`src/rtl/fp_pkg.sv`:
```
// Shared types and sizing for the FP significand multiplier.
// FP_MUL_RADIX4_EN selects two multiplier bits retired per cycle instead of one.
package fp_pkg;
  localparam int MANT_W = 24;
  localparam int PROD_W = 2*MANT_W;
`ifdef FP_MUL_RADIX4_EN
  localparam int BITS_PER_STEP = 2;
`else
  localparam int BITS_PER_STEP = 1;
`endif
  localparam int STEPS = MANT_W/BITS_PER_STEP;
  localparam int CNT_W = $clog2(STEPS);

  typedef enum logic [1:0] {IDLE, MUL, DONE} mul_state_t;
  typedef logic [MANT_W-1:0] mant_t;
  typedef logic [PROD_W-1:0] prod_t;
  typedef logic [CNT_W-1:0]  cnt_t;
endpackage

```
`src/rtl/fp_mant_mul_seq_if.sv`:
```
// Operand/product handshake bundle for fp_mant_mul_seq.
interface fp_mant_mul_seq_if;
  import fp_pkg::*;
  logic  in_valid;
  logic  in_ready;
  mant_t a_mant;
  mant_t b_mant;
  logic  out_valid;
  logic  out_ready;
  prod_t product;
  logic  busy;

  modport master (
    output in_valid, a_mant, b_mant, out_ready,
    input  in_ready, out_valid, product, busy
  );
  modport slave (
    input  in_valid, a_mant, b_mant, out_ready,
    output in_ready, out_valid, product, busy
  );
endinterface

```
`src/rtl/fp_mul_step.sv`:
```
// One combinational shift-add step: add the selected partial product to the
// upper half, then shift {carry,acc,mplr} right. FP_MUL_RADIX4_EN: two bits/step.
module fp_mul_step
  import fp_pkg::*;
(
  input  mant_t             acc_i,
  input  mant_t             mplr_i,
  input  mant_t             mcand_i,
`ifdef FP_MUL_RADIX4_EN
  input  logic [MANT_W+1:0] mcand3_i,
`endif
  output mant_t             acc_o,
  output mant_t             mplr_o
);
`ifdef FP_MUL_RADIX4_EN
  logic [MANT_W+1:0] pp;
  logic [MANT_W+1:0] sum;

  always_comb begin
    pp = '0;
    case (mplr_i[1:0])
      2'd1:    pp = {2'b00, mcand_i};
      2'd2:    pp = {1'b0, mcand_i, 1'b0};
      2'd3:    pp = mcand3_i;
      default: pp = '0;
    endcase
  end

  // acc < 2^W and pp < 3*2^W, so sum fits W+2 bits and sum>>2 fits W bits.
  assign sum    = {2'b00, acc_i} + pp;
  assign acc_o  = sum[MANT_W+1:2];
  assign mplr_o = {sum[1:0], mplr_i[MANT_W-1:2]};
`else
  logic [MANT_W:0] sum;

  assign sum    = {1'b0, acc_i} + (mplr_i[0] ? {1'b0, mcand_i} : {(MANT_W+1){1'b0}});
  assign acc_o  = sum[MANT_W:1];
  assign mplr_o = {sum[0], mplr_i[MANT_W-1:1]};
`endif
endmodule

```
`src/rtl/fp_mant_mul_seq.sv`:
```
// Sequential 24x24 significand multiplier, one op in flight, valid/ready on both
// sides. FP_MUL_RADIX4_EN halves the iteration count (3x mcand built at accept).
module fp_mant_mul_seq
  import fp_pkg::*;
(
  input  logic               clk,
  input  logic               rst_n,
  fp_mant_mul_seq_if.slave   bus
);
  mul_state_t state_q, state_d;
  cnt_t       cnt_q,   cnt_d;
  mant_t      acc_q,   acc_d;
  mant_t      mplr_q,  mplr_d;
  mant_t      mcand_q, mcand_d;
  mant_t      acc_step, mplr_step;
`ifdef FP_MUL_RADIX4_EN
  logic [MANT_W+1:0] mcand3_q, mcand3_d;
`endif

  fp_mul_step u_step (
    .acc_i    (acc_q),
    .mplr_i   (mplr_q),
    .mcand_i  (mcand_q),
`ifdef FP_MUL_RADIX4_EN
    .mcand3_i (mcand3_q),
`endif
    .acc_o    (acc_step),
    .mplr_o   (mplr_step)
  );

  always_comb begin
    state_d = state_q;
    cnt_d   = cnt_q;
    acc_d   = acc_q;
    mplr_d  = mplr_q;
    mcand_d = mcand_q;
`ifdef FP_MUL_RADIX4_EN
    mcand3_d = mcand3_q;
`endif
    case (state_q)
      IDLE: begin
        if (bus.in_valid) begin
          state_d = MUL;
          cnt_d   = '0;
          acc_d   = '0;
          mplr_d  = bus.b_mant;
          mcand_d = bus.a_mant;
`ifdef FP_MUL_RADIX4_EN
          mcand3_d = {2'b00, bus.a_mant} + {1'b0, bus.a_mant, 1'b0};
`endif
        end
      end
      MUL: begin
        acc_d  = acc_step;
        mplr_d = mplr_step;
        cnt_d  = cnt_q + cnt_t'(1);
        // Last step still updates acc/mplr; product is {acc,mplr} from DONE on.
        if (cnt_q == cnt_t'(STEPS-1)) begin
          state_d = DONE;
          cnt_d   = '0;
        end
      end
      DONE: begin
        if (bus.out_ready) state_d = IDLE;
      end
      default: state_d = IDLE;
    endcase
  end

  always_ff @(posedge clk or negedge rst_n) begin
    if (!rst_n) begin
      state_q  <= IDLE;
      cnt_q    <= '0;
      acc_q    <= '0;
      mplr_q   <= '0;
      mcand_q  <= '0;
`ifdef FP_MUL_RADIX4_EN
      mcand3_q <= '0;
`endif
    end else begin
      state_q  <= state_d;
      cnt_q    <= cnt_d;
      acc_q    <= acc_d;
      mplr_q   <= mplr_d;
      mcand_q  <= mcand_d;
`ifdef FP_MUL_RADIX4_EN
      mcand3_q <= mcand3_d;
`endif
    end
  end

  assign bus.in_ready  = (state_q == IDLE);
  assign bus.out_valid = (state_q == DONE);
  assign bus.busy      = (state_q != IDLE);
  assign bus.product   = {acc_q, mplr_q};
endmodule

```
`src/flat_wrapper.sv`:
```
// flat-port wrapper written by rule: the top's interface ports become plain ports
module fp_mant_mul_seq_flat import fp_pkg::*;
  (clk, rst_n, bus_in_valid, bus_a_mant, bus_b_mant, bus_out_ready, bus_in_ready, bus_out_valid, bus_product, bus_busy);
  fp_mant_mul_seq_if bus_i ();
  input  logic clk;
  input  logic rst_n;
  input wire logic [$bits(bus_i.in_valid)-1:0] bus_in_valid;
  input wire logic [$bits(bus_i.a_mant)-1:0] bus_a_mant;
  input wire logic [$bits(bus_i.b_mant)-1:0] bus_b_mant;
  input wire logic [$bits(bus_i.out_ready)-1:0] bus_out_ready;
  output wire logic [$bits(bus_i.in_ready)-1:0] bus_in_ready;
  output wire logic [$bits(bus_i.out_valid)-1:0] bus_out_valid;
  output wire logic [$bits(bus_i.product)-1:0] bus_product;
  output wire logic [$bits(bus_i.busy)-1:0] bus_busy;
  assign bus_i.in_valid = bus_in_valid;
  assign bus_i.a_mant = bus_a_mant;
  assign bus_i.b_mant = bus_b_mant;
  assign bus_i.out_ready = bus_out_ready;
  assign bus_in_ready = bus_i.in_ready;
  assign bus_out_valid = bus_i.out_valid;
  assign bus_product = bus_i.product;
  assign bus_busy = bus_i.busy;
  fp_mant_mul_seq u_core (.clk(clk), .rst_n(rst_n), .bus(bus_i));
endmodule
```
`config.mk`:
```
export PLATFORM = asap7
export DESIGN_NAME = fp_mant_mul_seq_flat
export DESIGN_NICKNAME = d
export VERILOG_FILES = /design/src/rtl/fp_pkg.sv /design/src/rtl/fp_mant_mul_seq_if.sv /design/src/rtl/fp_mul_step.sv /design/src/rtl/fp_mant_mul_seq.sv /design/src/flat_wrapper.sv
export SDC_FILE = /design/constraint.sdc
export NUM_CORES = 1
export LEC_CHECK = 0
export BUFFER_PORTS_ARGS = -buffer_cell BUFx2_ASAP7_75t_R
export CORE_MARGIN = 1.5
export CORE_UTILIZATION = 55
export CORNER = TC
export DETAILED_ROUTE_END_ITERATION = 6
export PLACE_DENSITY = 0.79
export SLEW_MARGIN = 25
export SYNTH_ARGS = -nofsm -noshare
export SYNTH_HDL_FRONTEND = slang
export SYNTH_SLANG_ARGS = --single-unit
```
`constraint.sdc`:
```
# times in ps, capacitances in fF
create_clock -name clk -period 1570 [get_ports clk]
set_input_delay 0 -clock clk [delete_from_list [all_inputs] [get_ports clk]]
set_output_delay 0 -clock clk [all_outputs]
set_load 2 [all_outputs]
```
Word level (Yosys, flattened, before mapping)
Index checks and enable logic that the tools add are counted.
W data, S select, Z words.

word-level totals
  bits in registers = 79
  output and inout bits = 51
  bits of input ports = 52
  logic and storage cells = 31

operators by class
  add/sub/neg operators = 2
  eq/ne operators = 6
  mux-type cells = 12
  reduce and logical (&&, ||, !) cells = 6

operators by type and width
  operator               number
  $pmux W24 S2           2
  $mux W24               3
  $add A24 B25 Y25       1
  $mux W5                2
  $pmux W5 S2            1
  $mux W2                3
  $pmux W2 S3            1
  $add A5 B1 Y5 const B  1
  $eq A5 B5 Y1 const B   1
  $ne A2 B2 Y1 const B   2
  $reduce_and A2 Y1      2
  $reduce_bool A2 Y1     2
  $reduce_and A3 Y1      1
  $eq A2 B1 Y1 const B   1
  $eq A2 B2 Y1 const B   1
  $logic_not A2 Y1       1
  $ne A2 B1 Y1 const B   1

Depth between registers and ports, before layout
Gate-level depths: netlist of run 1.

  depth in word-level cells = 3
  gate-level depth with buffers = 15

Modules after synthesis
Synthesis of run 1 repeated with hierarchy kept, for this count alone.

second synthesis, totals
  cells, all modules = 751
  area total of the unflattened synthesis = 93.837 µm²

modules (own cells, without submodules)
  module           times used  area each (µm²)  cells an instance
  fp_mant_mul_seq  1           54.967           378
  fp_mul_step      1           38.870           373

Least setup slack after synthesis of run 1
Ideal clock, no wire load.

  path kind = register -> register
  from = reg u_core.mplr_q[0]
  to = reg u_core.acc_q[17]
  setup slack = 1051.8 ps
  stages on the path, launching flop included = 16
  arrival = 491.0 ps
  cells stage by stage = DFFASRHQNx1 BUFx12f BUFx12f BUFx6f BUFx3 OR3x1 INVx1 FAx1 AO221x1 OA22x2 AOI211x1 AO21x1 AO221x2 AO22x2 OR4x1 NAND3x1

on the way
  cells in the longest elaborated chain, start to end = 3

ends and longest elaborated chain
  item                    line                   RTL
  from (decl)             fp_mant_mul_seq.sv:13  mant_t mplr_q, mplr_d;
  from (signal assigned)  fp_mant_mul_seq.sv:84  mplr_q <= mplr_d;
  $mux W24                fp_mul_step.sv:36      assign sum = {1'b0, acc_i} + (mplr_i[0] ? {1'b0, mcand_i} : {(MANT_W+1){1'b0}});
  $add A24 B25 Y25        fp_mul_step.sv:36
  $pmux W24 S2            fp_mant_mul_seq.sv:40  case (state_q)
  to (signal assigned)    fp_mant_mul_seq.sv:74  acc_q <= '0;
  to (signal assigned)    fp_mant_mul_seq.sv:83  acc_q <= acc_d;
  to (decl)               fp_mant_mul_seq.sv:12  mant_t acc_q, acc_d;

No other way between the ends.
A chain may end at the register's enable or synchronous reset.

Worst setup path after layout of run 1
Same ends and word-level chain as after synthesis.

==> results of run 1 <==
[per-layer routing]
layer,up-vias,wire (um)
M7,-,0
M6,0,0
M5,0,66
M4,67,234
M3,519,910
M2,3649,659
M1,2529,-
[power by group]
group	internal, mW	total, mW	switching [mW]
clock network	0.0169	0.0386	0.0216
registers	0.106	0.149	0.0431
logic	0.181	0.349	0.168
[worst min-delay path by stage]
stage	end	from	cells after the start
floorplan	u_core.acc_q[0]	rst_n	0
global placement	u_core.mcand_q[17]	bus_a_mant[17]	2
detailed placement	u_core.mcand_q[4]	bus_a_mant[4]	2
CTS	u_core.mcand_q[8]	bus_a_mant[8]	5
global route	u_core.mcand_q[7]	bus_a_mant[7]	5
finish	u_core.mcand_q[7]	bus_a_mant[7]	5
[cells in the mapped netlist, types with 6 or more instances]
| cell | instances | share of area |
|---|---|---|
| OR2x2 | 20 | 0.022 |
| AND2x2 | 28 | 0.031 |
| OA21x2 | 6 | 0.0076 |
| INVx1 | 61 | 0.033 |
| MAJx2 | 12 | 0.020 |
| AOI21x1 | 26 | 0.038 |
| AO221x1 | 7 | 0.013 |
| NOR2x1 | 59 | 0.064 |
| OAI21x1 | 13 | 0.019 |
| XNOR2x1 | 7 | 0.015 |
| XOR2x2 | 13 | 0.026 |
| OA211x2 | 30 | 0.044 |
| AND3x1 | 13 | 0.014 |
| XNOR2x2 | 15 | 0.030 |
| OAI22x1 | 6 | 0.011 |
| AO21x1 | 59 | 0.064 |
| BUFx2 | 25 | 0.023 |
| AO32x1 | 25 | 0.036 |
| NAND2x1 | 32 | 0.035 |
| DFFASRHQNx1 | 79 | 0.37 |
| OR3x1 | 12 | 0.013 |
[critical path, stage by stage (launching register included)]
cell	delay, ps
DFFASRHQNx1	58
BUFx3	65
OR3x1	42
INVx1	15
FAx1	42
AO221x1	39
OA22x2	28
AOI211x1	24
AO21x1	25
AO221x2	42
AO22x2	37
OR4x1	43
NAND3x1	15
[final cells by class]
class,instances,share of cell area
tie cells,79,0.0336
well taps,88,0.0249
inverters,63,0.0270
flip-flops and latches,79,0.291
clock buffers,12,0.0133
repair buffers,239,0.175
clock inverters,4,0.00326
multi-input cells,413,0.432
[sequential cells by signal, summed over array words and instances, names as in the netlist]
| name | count |
|---|---|
| u_core.cnt_q | 5 |
| u_core.mplr_q | 24 |
| u_core.acc_q | 24 |
| u_core.mcand_q | 24 |
| u_core.state_q | 2 |
[metrics by stage]
stage | setup slack [ps] | instance area [um2]
after global routing | 1034 | 103
final | 1059 | 103
after global placement | 1060 | 91.2
after CTS | 1053 | 102
after floorplan | 1052 | 83.6
after detailed placement | 1051 | 91.2
[repair_timing]
item,CTS,global route
endpoints found under the hold margin,86,18
setup buffers,0,0
setup endpoints to repair,0,0
hold buffers,125,5
[cell families (layout without fill, tap and decap cells)]
kind of cell,Yosys count,in the layout
fa+ha+maj,13,13
other cells,1,79
xor+xnor,37,37
buf+inv,95,318
simple gates,179,179
flops,79,79
compound gates,184,184
==> reports/summary.txt, run 1 <==
Outcome: completed
Clock sinks: 79
WP data arrival: 558 ps
Maximum vdd ir drop: 1.20 mV
Cell count after synthesis: 588
Fin util: 0.720
Syn. warnings: 1
First-pass GRT wire length: 2990 um
Placed Cells incl. Taps: 829
XOR/XNOR Fraction of Synth Area: 0.0756
Chip height: 15.1 um
HPWL after DPL: 1230 um
Hold_ws: 2.58 ps
Fillers: 677
Most common cell after layout, fill and taps aside: BUFx2
CORE AREA: 143 um2
Fraction of registers with async set/reset: 1.00
Pwr/cell area: 5210 mW/mm2
Wire per inst: 1.92 um
Num CTS Buffers: 9
CTS tree: built
Seq/Total Area, Yosys: 0.373
WS Path Type: register to register
Share of cells above drive strength 1: 0.439
Clock skew: 4.63 ps
First DRT Iteration DRCs: 168
Rel. slew slack: 0.310
Worst-Skew Late Latency: 65 ps
RSZ-0062 raised after global routing: no
Vias per inst: 6.92
Largest net degree at the start of global routing: 80
Grt ovf: 0
Final setup violation count: 0
Core Rows: 44
LEAKAGE: 71.5 nW
GR peak layer: M2
Cells on worst reg2reg path: 12
Multi-input logic area: 44.5 um2
Complex-gate fraction of the synthesized area: 0.257
M4 Use GR: 0.0272
Setup TNS: 0 ps
Mapped Area: 80.2 um2
Hold Crit Class: input pin to register
Register bit total from synthesis: 79
Netlist cell types: 39
Largest family of logic cells by synthesized area: compound AO/OA/AOI/OAI gates
DRT Wirelength: 1870 um
Overall Power: 0.537 mW
H-tree levels: 3
CTS root buf: BUFx4
Crit share post-route: 0.326
Worst EP required: 1617 ps
Routability cong.: 0.551
Register area: 29.9 um2
CP endpoint kind: register
Worst R2R Start: u_core.mplr_q[0]
Ys flop type: DFFASRHQNx1
Die width: 15.1 um
Ant diodes: 0
Drt pass-1 iters: 4
CTS Buffer Depth: 2
CTS clk-pin slew, worst paths: 27 ps
Post-CTS sizing: 0
Antenna viol nets, final: 0
Area grow syn2layout: 28.4%
Fmax: 1960 MHz
Number of port buffers: 102
Die Footprint: 227 um2
Reg-to-reg setup timing slack: 1059 ps
Fin cells: 977
CP Max Fanout: 49
Mean Syn Cell Area: 0.136 um2
Vias in the first global route: 6,280
M3 Track Usage GR: 0.194
Number of max-cap violations: 0
Commonest non-fill, non-tap cells in the layout: BUFx2, DFFASRHQNx1, TIEHIx1
Residual DRC: 0
Vias: 6,764
Top Ports: 103
Worst setup SP type: register
Reg-to-reg endpoint: u_core.acc_q[17]
Nets: 937
Starting Density: 0.561
Total track usage: 0.0985
Slew @ Worst Pin: 221 ps
Critical Path Sink: u_core.acc_q[17]
Post-synthesis simple-gate area fraction: 0.200
Post-layout minimum cycle time: 511 ps
Critical Path Start: u_core.mplr_q[0]
Adder-cell share of the synthesized area: 0.0222
Slew Limit Fails: 0
M2 Usage GRT: 0.232
Final hold viol count: 0
Note: power is estimated with default switching activity, not from simulation.
==> inputs of run 2 (changes only) <==
--- a/config.mk
+++ b/config.mk
@@ -7,7 +7,7 @@
 export LEC_CHECK = 0
 export BUFFER_PORTS_ARGS = -buffer_cell BUFx2_ASAP7_75t_R
 export CORE_MARGIN = 1.5
-export CORE_UTILIZATION = 55
+export CORE_UTILIZATION = 52
 export CORNER = TC
 export DETAILED_ROUTE_END_ITERATION = 6
 export PLACE_DENSITY = 0.79
==> constraint.sdc (replaced) <==
# times in ps, capacitances in fF
create_clock -name clk -period 460 [get_ports clk]
set_input_delay 0 -clock clk [delete_from_list [all_inputs] [get_ports clk]]
set_output_delay 0 -clock clk [all_outputs]
set_load 2 [all_outputs]
==> run 2 against run 1 <==
First-iteration DRC count increased by 8.3%. Clock skew shrank 0.40 ps. Routed wire length shrank 0.27%. Worst hold slack hardly changed.
==> reports/summary.txt, run 2 (synthesized netlist as in run 1, its figures left out) <==
Antenna viol nets, final: 0 (unchanged)
CP top delay family: compound AO/OA/AOI/OAI gates
Post-layout minimum cycle time: 438 ps (-73.2 ps)
Fmax: 2280 MHz (+17%)
Slew @ Worst Pin: 129 ps (-92.0 ps)
CP peak stage delay: 83 ps (+18 ps)
CP endpoint kind: register
Hold_ws: 2.55 ps (-0.0228 ps)
Pwr/cell area: 17,700 mW/mm2 (+240%)
Worst-Skew Late Latency: 66 ps (about the same)
Critical Path Start: u_core.mplr_q[0]
Vias per inst: 6.84 (-1.2%)
Die Footprint: 238 um2 (+4.6%)
Clock sinks: 79 (unchanged)
Slew Limit Fails: 0 (unchanged)
H-tree levels: 3 (unchanged)
Setup bufs post-CTS: 0 (unchanged)
Vias: 6,811 (+0.69%)
Fin area: 104 um2 (+1.4%)
First DRT Iteration DRCs: 182 (+8.3%)
Number of port buffers: 102 (unchanged)
Psw: 0.799 mW (+240%)
Top Registers: u_core.acc_q: 24 flops, u_core.mcand_q: 24 flops, u_core.mplr_q: 24 flops
Share of cells above drive strength 1: 0.449 (+0.0105)
Largest net degree at the start of global routing: 50 (-38%)
Final setup violation count: 0 (unchanged)
Die width: 15.4 um (+2.3%)
CTS clk-pin slew, worst paths: 26 ps (about the same)
CTS tree: built
Multi-input logic area: 44.5 um2 (unchanged)
CORE AREA: 150 um2 (+5.0%)
Number of max-cap violations: 0 (unchanged)
Chip height: 15.4 um (+2.3%)
Critical Path Sink: u_core.acc_q[17]
Sw frac: 0.433 (about the same)
Wire per inst: 1.87 um (-2.2%)
Hold Crit Class: input pin to register
Crit path buffers/inverters: 1 (-1)
First-pass GRT wire length: 2980 um (-0.40%)
Num CTS Buffers: 9 (unchanged)
Maximum vdd ir drop: 5.89 mV (+390%)
Nets: 954 (+1.8%)
CTS root buf: BUFx4
RSZ-0062 raised after global routing: no
Final hold viol count: 0 (unchanged)
Fin util: 0.695 (-0.0246)
Area grow syn2layout: 30.2%
Starting Density: 0.534 (-0.0268)
Part of the power in combinational logic: 0.650 (about the same)
Core Rows: 45 (+2.3%)
Grt ovf: 0 (unchanged)
Sequential power share: 0.276 (-0.002)
CP Max Fanout: 6 (-88%)
Residual DRC: 0 (unchanged)
DRT Wirelength: 1870 um (-0.27%)
Overall Power: 1.85 mW (+240%)
Worst R2R Start: u_core.mplr_q[0]
Placed instance area: 91.9 um2 (+0.77%)
WP data arrival: 485 ps (-73 ps)
Most common cell after layout, fill and taps aside: BUFx2
Critical-path top delay cell: DFFASRHQNx1
Worst-path cell chain: OR3x1 > INVx1 > FAx1 > AO221x1 > OA22x2 > AOI211x1 > AO21x1 > AO221x2 > AO22x2 > OR4x1 > NAND3x1
Rel. slew slack: 0.597 (+0.288)
WL M4: 225 um (-3.8%)
Total track usage: 0.0933 (-0.00519)
Drt pass-1 iters: 4 (unchanged)
Register area: 29.9 um2 (unchanged)
Cells on worst reg2reg path: 11 (-1)
Crit share post-route: 0.952 (+0.627)
Clock power share: 0.074 (+0.002)
LEAKAGE: 73.4 nW (+2.7%)
Routability cong.: 0.557 (+1.1%)
Reg-to-reg endpoint: u_core.acc_q[17]
Clock skew: 4.23 ps (-0.403 ps)
Fillers: 715 (+5.6%)
CTS Buffer Depth: 2 (unchanged)
WS Path Type: register to register
Vias in the first global route: 6,222 (-0.92%)
Routed wl M3: 946 um (+4.0%)
Worst EP required: 507 ps (-1110 ps)
Worst setup SP type: register
Internal power: 1.05 mW (+240%)
Outcome: completed
Top Ports: 103 (unchanged)
Reg-to-reg setup timing slack: 22 ps (-1037 ps)
HPWL after DPL: 1270 um (+3.2%)
Commonest non-fill, non-tap cells in the layout: BUFx2, DFFASRHQNx1, TIEHIx1
Cell count along the critical path: 11 (-1)
Ant diodes: 0 (unchanged)
M2 wire length: 630 um (-4.4%)
[run 2: final cells by class]
class	count	share of cell area
clock buffer	11	0.0127
clock inverter	5	0.00447
inverter	63	0.0267
multi-input combinational	413	0.426
sequential	79	0.287
tap	90	0.0251
tie	79	0.0331
timing repair buffer	256	0.185
[run 2: tightest hold or removal path, cell delays in order]
cell and delay, ps:
BUFx2 15, BUFx2 17, BUFx2 17, AO21x1 19
BUFx2 18
[run 2: through the flow]
step           worst slack (ps)  setup TNS [ps]  cells
2_1_floorplan             -32.0            -151    666
3_3_place_gp               34.8               0    837
3_5_place_dp               26.7               0    837
4_1_cts                    26.6               0    991
5_1_grt                    13.9               0    996
6_report                   21.9               0    996
[run 2: routing by layer]
metal / track usage / up-vias / part of all wire
M7: 0 / - / 0
M6: 0 / 0 / 0
M5: 0.0303 / 0 / 0.034
M4: 0.0255 / 69 / 0.12
M3: 0.191 / 534 / 0.51
M2: 0.207 / 3643 / 0.34
M1: - / 2565 / -
[run 2: worst min-delay path by stage]
stage | startpoint | endpoint | slack, ps | cells after the start
3_3_place_gp | bus_a_mant[17] | u_core.mcand_q[17] | 25 | 2
2_1_floorplan | rst_n | u_core.acc_q[0] | -21 | 0
5_1_grt | bus_a_mant[13] | u_core.mcand_q[13] | 0.4 | 5
6_report | bus_a_mant[0] | u_core.mcand_q[0] | 3 | 5
3_5_place_dp | bus_a_mant[11] | u_core.mcand_q[11] | 25 | 2
4_1_cts | bus_a_mant[3] | u_core.mcand_q[3] | 0.3 | 5
[run 2: power groups by stage]
stage / logic [mW] / clock network [mW] / registers [mW]
after floorplan: 1.01 / 0 / 0.488
after global placement: 1.12 / 0 / 0.510
after detailed placement: 1.13 / 0 / 0.514
after CTS: 1.19 / 0.138 / 0.508
after global routing: 1.25 / 0.144 / 0.518
final: 1.20 / 0.136 / 0.509
[run 2: timing repair]
action                    CTS  global route
hold buffers              138             3
hold endpoints to repair   98             3
resized for setup           0             0
